## src/rtl/lcd_clkdiv_bank_if.sv

```systemverilog
// Configuration port of the LCD clock-divider bank: one divide/phase update
// per valid/ready transfer, addressed to a single channel.
interface lcd_clkdiv_bank_if #(
    parameter int NUM_CH = 4,
    parameter int DIV_W  = 8
);
    localparam int CH_W = (NUM_CH > 1) ? $clog2(NUM_CH) : 1;

    logic             cfg_valid;
    logic             cfg_ready;
    logic [CH_W-1:0]  cfg_ch;
    logic [DIV_W-1:0] cfg_div;
    logic [DIV_W-1:0] cfg_phase;

    modport master (
        output cfg_valid, cfg_ch, cfg_div, cfg_phase,
        input  cfg_ready
    );

    modport slave (
        input  cfg_valid, cfg_ch, cfg_div, cfg_phase,
        output cfg_ready
    );
endinterface

```

## src/rtl/lcd_clkdiv_bank.sv

```systemverilog
// lcd_clkdiv_bank: bank of phase-aligned clock dividers for the LCD/i8080
// datapath. Each channel owns a wrap counter whose registered decode gives a
// divided clock and a clock-enable pulse. Divide updates are staged in a shadow
// register and only take effect at a counter wrap, so a running output never
// sees a runt pulse.
//
//  state    | meaning
//  ---------+-----------------------------------------------------------
//  ST_IDLE  | outputs held low, counters frozen, updates apply at once
//  ST_ALIGN | one cycle: every counter loads its start phase
//  ST_RUN   | counters advance and wrap, outputs decoded, lock tracked
module lcd_clkdiv_bank #(
    parameter int NUM_CH      = 4,
    parameter int DIV_W       = 8,
    parameter int DEF_DIV     = 10,
    parameter int LOCK_CYCLES = 16
) (
    input  logic              refclk_i,
    input  logic              reset_n_i,
    input  logic              en_i,
    lcd_clkdiv_bank_if.slave  cfg,
    output logic [NUM_CH-1:0] clk_out_o,
    output logic [NUM_CH-1:0] ce_out_o,
    output logic              locked_o
);
    localparam int CH_W = (NUM_CH > 1) ? $clog2(NUM_CH) : 1;
    localparam int LK_W = $clog2(LOCK_CYCLES + 1);

    typedef enum logic [1:0] {
        ST_IDLE  = 2'd0,
        ST_ALIGN = 2'd1,
        ST_RUN   = 2'd2
    } state_t;

    state_t            state_q;
    logic [LK_W-1:0]   lock_cnt_q;
    logic [LK_W-1:0]   lock_cnt_d;
    logic              locked_q;
    logic [NUM_CH-1:0] pending_w;
    logic [NUM_CH-1:0] apply_w;
    logic              run_adv;
    logic              accept;
    logic [DIV_W-1:0]  eff_div;
    logic [DIV_W-1:0]  eff_phase;

    assign run_adv       = (state_q == ST_RUN) && en_i;
    assign cfg.cfg_ready = ~|pending_w;
    assign accept        = cfg.cfg_valid && cfg.cfg_ready;
    assign locked_o      = locked_q;

    // Divide ratios below 2 cannot toggle; a phase outside the period restarts at 0.
    assign eff_div   = (cfg.cfg_div < DIV_W'(2)) ? DIV_W'(2) : cfg.cfg_div;
    assign eff_phase = (cfg.cfg_phase < eff_div) ? cfg.cfg_phase : '0;

    // Lock counter: restart on RUN entry and on any applied update, saturate at LOCK_CYCLES.
    always_comb begin
        lock_cnt_d = lock_cnt_q;
        if (state_q == ST_ALIGN) begin
            lock_cnt_d = '0;
        end else if (run_adv) begin
            if (|apply_w) begin
                lock_cnt_d = '0;
            end else if (lock_cnt_q != LK_W'(LOCK_CYCLES)) begin
                lock_cnt_d = lock_cnt_q + 1'b1;
            end
        end
    end

    // Sequencing FSM with registered lock indicator.
    always_ff @(posedge refclk_i or negedge reset_n_i) begin
        if (!reset_n_i) begin
            state_q    <= ST_IDLE;
            lock_cnt_q <= '0;
            locked_q   <= 1'b0;
        end else begin
            lock_cnt_q <= lock_cnt_d;
            case (state_q)
                ST_IDLE: begin
                    locked_q <= 1'b0;
                    if (en_i) state_q <= ST_ALIGN;
                end
                ST_ALIGN: begin
                    locked_q <= 1'b0;
                    state_q  <= en_i ? ST_RUN : ST_IDLE;
                end
                ST_RUN: begin
                    if (!en_i) begin
                        state_q  <= ST_IDLE;
                        locked_q <= 1'b0;
                    end else begin
                        locked_q <= (lock_cnt_d == LK_W'(LOCK_CYCLES));
                    end
                end
                default: begin
                    state_q  <= ST_IDLE;
                    locked_q <= 1'b0;
                end
            endcase
        end
    end

    for (genvar i = 0; i < NUM_CH; i++) begin : g_ch
        logic [DIV_W-1:0] cnt_q;
        logic [DIV_W-1:0] div_q;
        logic [DIV_W-1:0] phase_q;
        logic [DIV_W-1:0] sh_div_q;
        logic [DIV_W-1:0] sh_phase_q;
        logic             pend_q;
        logic             clk_q;
        logic             ce_q;
        logic             hit_w;
        logic             acc_w;

        // >= rather than == keeps the counter bounded even if it ever overshoots.
        assign hit_w        = (cnt_q >= div_q - 1'b1);
        assign acc_w        = accept && (cfg.cfg_ch == CH_W'(i));
        assign apply_w[i]   = pend_q && ((state_q != ST_RUN) || (en_i && hit_w));
        assign pending_w[i] = pend_q;
        assign clk_out_o[i] = clk_q;
        assign ce_out_o[i]  = ce_q;

        // Per-channel shadow staging, wrap counter and registered output decode.
        always_ff @(posedge refclk_i or negedge reset_n_i) begin
            if (!reset_n_i) begin
                cnt_q      <= '0;
                div_q      <= DIV_W'(DEF_DIV);
                phase_q    <= '0;
                sh_div_q   <= DIV_W'(DEF_DIV);
                sh_phase_q <= '0;
                pend_q     <= 1'b0;
                clk_q      <= 1'b0;
                ce_q       <= 1'b0;
            end else begin
                if (acc_w) begin
                    sh_div_q   <= eff_div;
                    sh_phase_q <= eff_phase;
                    pend_q     <= 1'b1;
                end else if (apply_w[i]) begin
                    div_q   <= sh_div_q;
                    phase_q <= sh_phase_q;
                    pend_q  <= 1'b0;
                end
                case (state_q)
                    ST_ALIGN: cnt_q <= apply_w[i] ? sh_phase_q : phase_q;
                    ST_RUN: begin
                        if (en_i) cnt_q <= hit_w ? '0 : cnt_q + 1'b1;
                    end
                    default: cnt_q <= cnt_q;
                endcase
                clk_q <= run_adv && (cnt_q < (div_q >> 1));
                ce_q  <= run_adv && (cnt_q == '0);
            end
        end
    end
endmodule

```

## src/flat_wrapper.sv

```systemverilog
// flat-port wrapper written by rule: the top's interface ports become plain ports
module lcd_clkdiv_bank_flat 
#(
    parameter int NUM_CH      = 4,
    parameter int DIV_W       = 8,
    parameter int DEF_DIV     = 10,
    parameter int LOCK_CYCLES = 16
)
  (refclk_i, reset_n_i, en_i, clk_out_o, ce_out_o, locked_o, cfg_cfg_valid, cfg_cfg_ch, cfg_cfg_div, cfg_cfg_phase, cfg_cfg_ready);
  lcd_clkdiv_bank_if #(.NUM_CH(NUM_CH), .DIV_W(DIV_W)) cfg_i ();
  input  logic refclk_i;
  input  logic reset_n_i;
  input  logic en_i;
  output logic [NUM_CH-1:0] clk_out_o;
  output logic [NUM_CH-1:0] ce_out_o;
  output logic locked_o;
  input wire logic [$bits(cfg_i.cfg_valid)-1:0] cfg_cfg_valid;
  input wire logic [$bits(cfg_i.cfg_ch)-1:0] cfg_cfg_ch;
  input wire logic [$bits(cfg_i.cfg_div)-1:0] cfg_cfg_div;
  input wire logic [$bits(cfg_i.cfg_phase)-1:0] cfg_cfg_phase;
  output wire logic [$bits(cfg_i.cfg_ready)-1:0] cfg_cfg_ready;
  assign cfg_i.cfg_valid = cfg_cfg_valid;
  assign cfg_i.cfg_ch = cfg_cfg_ch;
  assign cfg_i.cfg_div = cfg_cfg_div;
  assign cfg_i.cfg_phase = cfg_cfg_phase;
  assign cfg_cfg_ready = cfg_i.cfg_ready;
  lcd_clkdiv_bank #(.NUM_CH(NUM_CH), .DIV_W(DIV_W), .DEF_DIV(DEF_DIV), .LOCK_CYCLES(LOCK_CYCLES)) u_core (.refclk_i(refclk_i), .reset_n_i(reset_n_i), .en_i(en_i), .cfg(cfg_i), .clk_out_o(clk_out_o), .ce_out_o(ce_out_o), .locked_o(locked_o));
endmodule
```

## config.mk

```make
export PLATFORM = asap7
export DESIGN_NAME = lcd_clkdiv_bank_flat
export DESIGN_NICKNAME = d
export VERILOG_FILES = /design/src/rtl/lcd_clkdiv_bank_if.sv /design/src/rtl/lcd_clkdiv_bank.sv /design/src/flat_wrapper.sv
export SDC_FILE = /design/constraint.sdc
export NUM_CORES = 1
export LEC_CHECK = 0
export BUFFER_PORTS_ARGS = -buffer_cell BUFx2_ASAP7_75t_R
export CAP_MARGIN = 10
export CORE_MARGIN = 1.2
export CORE_UTILIZATION = 50
export CORNER = BC
export CTS_BUF_LIST = BUFx8_ASAP7_75t_R
export CTS_CLUSTER_DIAMETER = 15
export DETAILED_ROUTE_END_ITERATION = 8
export GPL_TIMING_DRIVEN = 0
export PLACE_DENSITY = 0.79
export REMOVE_ABC_BUFFERS = 1
export SLEW_MARGIN = 20
export SYNTH_ARGS = -nofsm -noshare
export SYNTH_HDL_FRONTEND = slang
export SYNTH_SLANG_ARGS = --single-unit
```

## constraint.sdc

```tcl
# times in ps, capacitances in fF
create_clock -name refclk_i -period 370 [get_ports refclk_i]
set_input_delay 37 -clock refclk_i [delete_from_list [all_inputs] [get_ports refclk_i]]
set_output_delay 37 -clock refclk_i [all_outputs]
set_load 0.5 [all_outputs]
```

; After elaboration in Yosys (flattened, before gate mapping)
; Index checks and enable logic that the tools add are counted.
[word_totals]
ff_bits = 180
latchBits = 0
ram_bits = 0
mem_bits_ro = 0
inputBits = 22
word_cells = 151
mem_count = 0
[classes]
add_sub_neg = 9
multipliers = 0
div_mod_pow = 0
n_lt_le_gt_ge = 10
eq_ne = 11
shift = 0
n_mux = 36
n_bitwise = 4
reduce_logical = 46
[ops]
columns = cell, n
row1 = 2-to-1 mux 8 bit, 14
row2 = one-hot mux 8 bit (2 select lines), 4
row3 = adder 8 x 1 -> 8 bit (second input constant), 4
row4 = >= comparator 8 bit, 4
row5 = logical NOT 8 bit, 4
row6 = < comparator 8 x 7 -> 1 bit, 4
row7 = subtractor 8 x 1 -> 8 bit (second input constant), 4
row8 = logical AND 1 bit, 22
row9 = 2-to-1 mux 5 bit, 4
row10 = AND reduction 2 bit, 6
row11 = 2-to-1 mux 1 bit, 10
row12 = nonzero test 2 bit, 5
row13 = < comparator 8 x 2 -> 1 bit (second input constant), 1
row14 = < comparator 8 bit, 1
row15 = != test 2 bit (second input constant), 4
row16 = OR reduction 4 bit, 2
row17 = equality test 2 bit (second input constant), 3
row18 = 2-to-1 mux 2 bit, 3
row19 = one-hot mux 2 bit (3 select lines), 1
row20 = adder 5 x 1 -> 5 bit (second input constant), 1
row21 = equality test 5 bit (second input constant), 1
row22 = != test 5 bit (second input constant), 1
row23 = equality test 2 x 1 -> 1 bit (second input constant), 2
row24 = logical NOT 2 bit, 2
row25 = 3 further kinds, 9

; Longest topological paths before layout
; Gate-level depths: netlist of the first run.
[depth]
ltp_word = 12
ltp_mapped = 12
mapped_depth_nobuf = 10

; Least setup slack after synthesis of the first run
; No wires, ideal clock.
[synth_path]
path_type = register -> register
start = reg u_core.g_ch[1].div_q[0]
end = reg u_core.locked_q (netlist: u_core.locked_o)
arrival_ps = 305.6
required_ps = 355.1
path_slack_ps = 49.5
path_stages_with_launch = 12
n_path_buf = 1
synth_period_minus_slack_ps = 320.5
path_cell_list = DFFASRHQNx1 -> AND5x2 -> AND3x2 -> XNOR2x2 -> OA211x2 -> OA211x2 -> OR3x1 -> BUFx6f -> AND4x2 -> OA211x2 -> AOI21x1 -> AND4x1
[synth_between]
elab_chain_cells = 12
[synth_lines]
columns = element, line_no
row1 = from (decl), lcd_clkdiv_bank.sv:104  ; logic [DIV_W-1:0] div_q;
row2 = from (signal assigned), lcd_clkdiv_bank.sv:126  ; div_q <= DIV_W'(DEF_DIV);
row3 = from (signal assigned), lcd_clkdiv_bank.sv:139  ; div_q <= sh_div_q;
row4 = subtractor 8 x 1 -> 8 bit, lcd_clkdiv_bank.sv:115  ; assign hit_w = (cnt_q >= div_q - 1'b1);
row5 = >= comparator 8 bit, lcd_clkdiv_bank.sv:115
row6 = logical AND 1 bit, lcd_clkdiv_bank.sv:117  ; assign apply_w[i] = pend_q && ((state_q != ST_RUN) || (en_i && hit_w));
row7 = logical OR 1 bit, lcd_clkdiv_bank.sv:117
row8 = logical AND 1 bit, lcd_clkdiv_bank.sv:117
row9 = OR reduction 4 bit, lcd_clkdiv_bank.sv:61  ; if (|apply_w) begin
row10 = 2-to-1 mux 5 bit, lcd_clkdiv_bank.sv:61
row11 = 2-to-1 mux 5 bit, lcd_clkdiv_bank.sv:60  ; end else if (run_adv) begin
row12 = 2-to-1 mux 5 bit, lcd_clkdiv_bank.sv:58  ; if (state_q == ST_ALIGN) begin
row13 = equality test 5 bit, lcd_clkdiv_bank.sv:91  ; locked_q <= (lock_cnt_d == LK_W'(LOCK_CYCLES));
row14 = 2-to-1 mux 1 bit, lcd_clkdiv_bank.sv:87  ; if (!en_i) begin
row15 = 2-to-1 mux 1 bit, lcd_clkdiv_bank.sv:77  ; case (state_q)
row16 = to (signal assigned), lcd_clkdiv_bank.sv:91
row17 = to (decl), lcd_clkdiv_bank.sv:38  ; logic locked_q;
; Every way passes these cells.
; A chain may end at the register's enable or synchronous reset.

; Final worst setup path of the first run
[layout_path]
start = reg u_core.g_ch[2].div_q[3]
end = reg u_core.locked_q (netlist: u_core.locked_o)
[layout_between]
elab_chain_cells = 12
[layout_lines]
columns = element, line_no
row1 = from (decl), lcd_clkdiv_bank.sv:104
row2 = from (signal assigned), lcd_clkdiv_bank.sv:126
row3 = from (signal assigned), lcd_clkdiv_bank.sv:139
row4 = subtractor 8 x 1 -> 8 bit, lcd_clkdiv_bank.sv:115
row5 = >= comparator 8 bit, lcd_clkdiv_bank.sv:115
row6 = logical AND 1 bit, lcd_clkdiv_bank.sv:117
row7 = logical OR 1 bit, lcd_clkdiv_bank.sv:117
row8 = logical AND 1 bit, lcd_clkdiv_bank.sv:117
row9 = OR reduction 4 bit, lcd_clkdiv_bank.sv:61
row10 = 2-to-1 mux 5 bit, lcd_clkdiv_bank.sv:61
row11 = 2-to-1 mux 5 bit, lcd_clkdiv_bank.sv:60
row12 = 2-to-1 mux 5 bit, lcd_clkdiv_bank.sv:58
row13 = equality test 5 bit, lcd_clkdiv_bank.sv:91
row14 = 2-to-1 mux 1 bit, lcd_clkdiv_bank.sv:87
row15 = 2-to-1 mux 1 bit, lcd_clkdiv_bank.sv:77
; Every way passes these cells.

==> results of run 1 <==
## routing by layer
metal	global-route usage	part of all wire
M6	0	0
M4	0.0228	0.14
M5	0.0150	0.011
M2	0.226	0.35
M3	0.195	0.51
M7	0	0
## per-stage QoR
stage / hold WS (ps) / cells
after global placement: 36.9 / 1305
after floorplan: 11.2 / 1148
after CTS: 3.05 / 1343
final: 2.48 / 1356
after detailed placement: 37.2 / 1307
after global routing: 0.933 / 1356
## synthesized netlist by cell type (5+ instances only)
cell type    count  area [sq um]
AND2x2          32          2.80
AND3x1          27          2.36
AND4x1          19          1.94
AO21x1          82          7.17
AO221x1          7          1.02
AO22x1          18          2.36
AO32x1          27          3.15
AOI21x1         27          3.15
BUFx2           60          4.37
BUFx3            9         0.787
BUFx6f           5         0.729
DFFASRHQNx1    180          68.2
INVx1          132          5.77
MAJx2           27          3.54
NAND2x1         98          8.57
NOR2x1          48          4.20
NOR3x1           7          1.12
OA211x2         22          2.57
OA21x2          90          9.19
OAI22x1         34          4.96
OR2x2           18          1.57
OR3x1           26          2.27
XNOR2x2         19          3.05
## critical path: cells and delay by family, from the launching register on
kind	cells	cell delay, ps
AOI/OAI and AO/OA	6	149
and+or+nand+nor	4	121
DFF	1	64
## state kept, by name, summed over array words and instances (netlist names)
signal                  flops
u_core.g_ch.cnt_q          32
u_core.g_ch.div_q          32
u_core.g_ch.phase_q        32
u_core.g_ch.sh_div_q       32
u_core.g_ch.sh_phase_q     32
u_core.lock_cnt_q           5
u_core.g_ch.ce_q            4
u_core.g_ch.clk_q           4
u_core.g_ch.pend_q          4
u_core.state_q              2
u_core.locked_o             1
## cells in the final DEF, fill, tap and decap left out, drive strengths merged, types with 19 or more instances in the layout
| master | n |
|---|---|
| XNOR2 | 20 |
| MAJ | 27 |
| NOR2 | 48 |
| AND4 | 20 |
| AO22 | 19 |
| OA21 | 90 |
| BUF | 64 |
| AO32 | 27 |
| AND3 | 28 |
| AND2 | 32 |
| AO21 | 84 |
| OR3 | 27 |
| DFFASRHQN | 180 |
| OA211 | 22 |
| TIEHI | 180 |
| INV | 136 |
| AOI21 | 27 |
| NAND2 | 99 |
| OAI22 | 34 |
## path summary, 6_finish.rpt
check / startpoint / endpoint / slack (ps) / cells after the start
worst max-delay path: u_core.g_ch[2].div_q[3] / u_core.locked_o / 14 / 10
worst min-delay path: en_i / u_core.state_q[1] / 2 / 2
worst max register to register: u_core.g_ch[2].div_q[3] / u_core.locked_o / 14 / 10
worst min register to register: u_core.g_ch[1].phase_q[3] / u_core.g_ch[1].phase_q[3] / 37 / 1
max in group asynchronous: reset_n_i / u_core.g_ch[3].div_q[3] / 264 / 3
min in group asynchronous: reset_n_i / u_core.g_ch[1].div_q[4] / 5 / 2
## final cells by class
class | instances | share of cell area
Timing Repair Buffer | 47 | 0.0276
Tap cell | 126 | 0.0219
Tie cell | 180 | 0.0470
Multi-Input combinational cell | 659 | 0.419
Clock buffer | 17 | 0.0178
Sequential cell | 180 | 0.408
Clock inverter | 15 | 0.0242
Inverter | 132 | 0.0345
## cells by family (layout without fill, tap and decap cells)
group | after synthesis | in the layout
XOR/XNOR | 21 | 21
buffers and inverters | 208 | 211
AO/OA/AOI/OAI | 321 | 323
adder cells (fa/ha/maj) | 27 | 27
other | 1 | 180
flip-flops | 180 | 180
AND/OR/NAND/NOR | 287 | 288
## power breakdown
group          switching, mW  internal [mW]  total [mW]
Combinational          0.674          0.839        1.51
Clock                  0.328          0.248       0.576
Sequential             0.372           1.12        1.49
## timing repair
action,4_1_cts,5_1_grt
endpoints found under the hold margin,19,0
pin swaps,3,1
endpoints found under the setup margin,37,8
gates resized for setup,1,2
cloned,3,0
hold buffers,1,0
setup buffers,0,9
==> flow_metrics.py, run 1 <==
metrics = {
    "yosys": {
        "yosysSeqAreaShare": 0.456,
        "synthSimpleGateAreaFrac": 0.179,
        "async_flop_share": 1.00,
        "synth-compound-area-share": 0.239,
        "yosysWarnings": 1,
        "synth_xor_xnor_area_share": 0.0226,
        "synth_comb_area_leader": "compound AO/OA/AOI/OAI gates",
        "synth_area_per_cell_sq_um": 0.143,
        "synth_ff_type": "DFFASRHQNx1",
        "synthAdderAreaFrac": 0.0237,
        "syn_inst": 1045,
        "synth_cell_types": 41,
        "synth_seq_cells": 180,
        "syn_area_sq_um": 150,
    },
    "placement": {
        "gp_congestion": 0.565,
        "pre_cts_slack_ps": -48.8,
        "place_hpwl_microns": 1960,
        "dpl_cell_area_sq_um": 158,
        "port_buffers": 31,
    },
    "global_route": {
        "grt_max_degree": 70,
        "track_usage": 0.0940,
        "grt-ovfl-total": 0,
        "grt_pass1_vias": 9196,
        "grt_pass1_wl_microns": 4730,
    },
    "clocking": {
        "cts.htree.levels": 4,
        "cts_buffers": 17,
        "clk_pin_slew_ps": 16,
        "clkSinkCount": 180,
        "cts_tree": "built",
        "clk_latency_ps": 54,
        "cts.root.buffer_cell": "BUFx8",
        "cts_buffer_depth": 2,
    },
    "routing": {
        "dr_wl_m4_microns": 404,
        "wl_m3_microns": 1520,
        "wl_per_cell_microns": 2.20,
        "drc": 0,
        "wirelength_microns": 2990,
        "wl_m2_microns": 1030,
        "drt_pass1_iterations": 5,
        "vias_per_cell": 7.59,
        "drt_iter0_drc": 295,
        "vias": 10300,
        "ant_nets": 0,
    },
    "timing": {
        "clock_skew_ps": 5.96,
        "drv_slew": 0,
        "fmax_ghz": 2.81,
        "slew_headroom": 0.218,
        "fin_crit_sh": 0.962,
        "worst_pin_slew_ps": 250,
        "setup_tns_ps": 0,
        "final-hold-violation-count": 0,
        "final-setup-viol-count": 0,
        "post-route-min-period_ps": 356,
        "setup_ws_ps": 14.1,
        "rsz0062_at_grt": "false",
    },
    "floorplan": {
        "initial_core_util": 0.511,
        "die_w_microns": 19.7,
        "dieArea_sq_um": 388,
        "io_pins": 32,
        "core_area_sq_um": 293,
        "num_rows": 63,
        "die_h_microns": 19.7,
    },
    "final_layout": {
        "diodes": 0,
        "post-route-util": 0.571,
        "finalInstanceArea_sq_um": 167,
        "area_delta_synth_final_pct": 11.8,
        "final-seq-area_sq_um": 68.2,
        "fillers": 1444,
        "num-nets-final": 1239,
        "multi_input_area_sq_um": 70.2,
        "drive_gt1_frac": 0.250,
    },
    "worst_setup_path": {
        "critPathMaxStageDelay_ps": 64,
        "crit_chain": "AND5x2 > AND3x1 > OA211x2 > OA211x2 > AOI211x1 > AO21x2 > AND4x2 > OA211x2 > AOI21x1 > AND4x1",
        "arrival_ps": 393,
        "cpMostUsedCell": "OA211x2",
        "worstSetupEndpointType": "flip-flop",
        "cp.required_ps": 407,
        "worst-path-max-fanout": 17,
        "critical_path_class": "flip-flop to flip-flop",
        "slowest_stage": "DFFASRHQNx1",
        "critPathLaunchType": "flip-flop",
    },
    "power": {
        "ir_drop_v": 0.00558,
        "leakage_nw": 78.7,
        "power_mw": 3.58,
        "pwr_density_cell_mw_per_mm2": 21400,
    },
    "job": {
        "drv_cap": 0,
    },
    "run_status": {
        "status": "complete, no violations",
    },
    "worst_hold_path": {
        "min_path_type": "input pin to flip-flop",
    },
}
No activity file was read; power rests on OpenSTA's default activity.
==> inputs of run 2 (changes only) <==
- PLACE_DENSITY: 0.79 -> default
- PLACE_DENSITY_LB_ADDON: default -> 0.2
- SKIP_LAST_GASP: default -> 1
==> run 2 against run 1 <==
  * Sequential share of layout area increased by 0.39 points
  * Via count shrank 2.1%
  * Design area is 0.94% lower
  * Critical path depth is the same
  * First-iteration DRC count increased by 17%
  * Clock power shrank 5.9%
  * Combinational power is essentially flat
  * Cell count grew 0.15%
  * Worst hold slack better by 3.3 ps
  * Core utilization fell by 0.54 points
  * Maximum frequency fell by 1.7%
  * Total power shrank 1.2%
==> flow_metrics.py, run 2 (synthesis gave the netlist of run 1 again) <==
metrics = {
    "clocking": {
        "clk_pin_slew_ps": 16,
        "cts.root.buffer_cell": "BUFx8",
        "clk_latency_ps": 52,
        "cts_tree": "built",
        "clkSinkCount": 180,
        "cts_buffers": 17,
        "cts_buffer_depth": 2,
        "cts.htree.levels": 4,
    },
    "final_layout": {
        "fillers": 1549,
        "diodes": 0,
        "area_delta_synth_final_pct": 10.7,
        "layout_common_cells": "180 x DFFASRHQNx1, 180 x TIEHIx1, 132 x INVx1, 97 x NAND2x1, 90 x OA21x2",
        "drive_gt1_frac": 0.252,
        "num-nets-final": 1241,
        "finalInstanceArea_sq_um": 166,
    },
    "worst_setup_path": {
        "cp.required_ps": 405,
        "critical_path_class": "flip-flop to flip-flop",
        "worst-path-max-fanout": 17,
        "critPathMaxStageDelay_ps": 56,
        "arrival_ps": 397,
        "crit_family": "simple AND/OR/NAND/NOR gates",
        "cpMostUsedCell": "OR3x1",
        "slowest_stage": "DFFASRHQNx1",
        "critPathLaunchType": "flip-flop",
        "crit_chain": "AND5x2 > AND3x1 > XNOR2x2 > OR3x1 > OR3x1 > AO31x2 > AND4x2 > OA211x2 > AOI21x1 > AND4x1",
        "worst-path-buf-inv": 0,
        "worstSetupEndpointType": "flip-flop",
    },
    "run_status": {
        "status": "complete, no violations",
    },
    "timing": {
        "slew_headroom": 0.307,
        "worst_pin_slew_ps": 222,
        "rsz0062_at_grt": "true",
        "final-setup-viol-count": 0,
        "fin_crit_sh": 0.978,
        "clock_skew_ps": 5.52,
        "drv_slew": 0,
        "setup_tns_ps": 0,
        "final-hold-violation-count": 0,
        "post-route-min-period_ps": 362,
        "fmax_ghz": 2.76,
    },
    "floorplan": {
        "io_pins": 32,
        "initial_core_util": 0.511,
        "die_h_microns": 19.7,
        "num_rows": 63,
        "core_area_sq_um": 293,
        "die_w_microns": 19.7,
        "dieArea_sq_um": 388,
    },
    "routing": {
        "wl_m2_microns": 1150,
        "wl_per_cell_microns": 2.15,
        "dr_wl_m4_microns": 291,
        "drt_iter0_drc": 346,
        "wirelength_microns": 2920,
        "highest_layer": "M5",
        "ant_nets": 0,
        "drt_pass1_iterations": 4,
        "drc": 0,
        "wl_m3_microns": 1440,
        "vias_per_cell": 7.43,
        "vias": 10100,
    },
    "global_route": {
        "track_usage": 0.0927,
        "grt_pass1_vias": 8923,
        "grt-ovfl-total": 0,
        "grt_pass1_wl_microns": 4630,
        "grt_max_degree": 56,
    },
    "placement": {
        "dpl_cell_area_sq_um": 158,
        "port_buffers": 31,
        "gp_congestion": 0.543,
        "place_hpwl_microns": 1950,
    },
    "job": {
        "drv_cap": 0,
    },
    "power": {
        "leakage_nw": 78.7,
        "power_mw": 3.54,
        "pwr_density_cell_mw_per_mm2": 21300,
        "ir_drop_v": 0.00520,
    },
    "worst_hold_path": {
        "min_path_type": "input pin to flip-flop",
    },
}
[run 2: cell count changes in the layout (fill, tap and decap cells not counted), sizes merged]
| cell | change |
|---|---|
| INV | +9 |
| BUF | +3 |
| CKINVDC | -9 |
| NAND2 | -1 |
[run 2: area by class of cell]
class | count | area (sq um) | share of cell area
Inverter | 132 | 5.77 | 0.0348
Sequential cell | 180 | 68.2 | 0.412
Timing Repair Buffer | 50 | 5.25 | 0.0317
Tie cell | 180 | 7.87 | 0.0475
Clock buffer | 17 | 2.97 | 0.0179
Tap cell | 126 | 3.67 | 0.0222
Clock inverter | 15 | 1.90 | 0.0114
Multi-Input combinational cell | 658 | 70.1 | 0.423
[run 2: stage by stage]
stage	instances	util	worst slack (ps)	hold slack, ps
final	1358	0.566	8.02	5.82
after global routing	1358	0.566	-1.85	3.82
after CTS	1343	0.559	2.55	1.07
after detailed placement	1308	0.541	-51.6	37.1
after global placement	1305	0.537	-46.8	37.0
after floorplan	1148	-	16.1	11.2
[run 2: power breakdown]
group / internal (mW) / switching [mW] / leakage, nW
logic: 0.843 / 0.663 / 54.0
registers: 1.12 / 0.369 / 21.0
clock network: 0.238 / 0.305 / 3.73
total: 2.20 / 1.34 / 78.7
[run 2: layer usage]
metal	vias to the layer above	GRT usage
M1	3735	-
M2	5773	0.235
M3	548	0.185
M4	28	0.0187
M5	0	0.0141
M6	0	0
M7	-	0
[run 2: timing repair]
action / 4_1_cts / 5_1_grt
hold buffers: 1 / 1
gates cloned: 2 / 0
resized for setup: 2 / 1
endpoints found under the hold margin: 30 / 1
setup buffers: 0 / 8
pin swaps: 2 / 0
setup endpoints to repair: 38 / 7
[run 2: worst paths after layout]
check / from / endpoint / slack, ps / cells after the start
worst max register to register: u_core.g_ch[3].div_q[4] / u_core.locked_o / 8 / 10
min in group asynchronous: reset_n_i / u_core.g_ch[3].cnt_q[5] / 9 / 3
worst min register to register: u_core.g_ch[1].phase_q[4] / u_core.g_ch[1].phase_q[4] / 37 / 1
worst max-delay path: u_core.g_ch[3].div_q[4] / u_core.locked_o / 8 / 10
max in group asynchronous: reset_n_i / u_core.g_ch[1].div_q[1] / 183 / 6
worst min-delay path: en_i / u_core.state_q[0] / 6 / 2
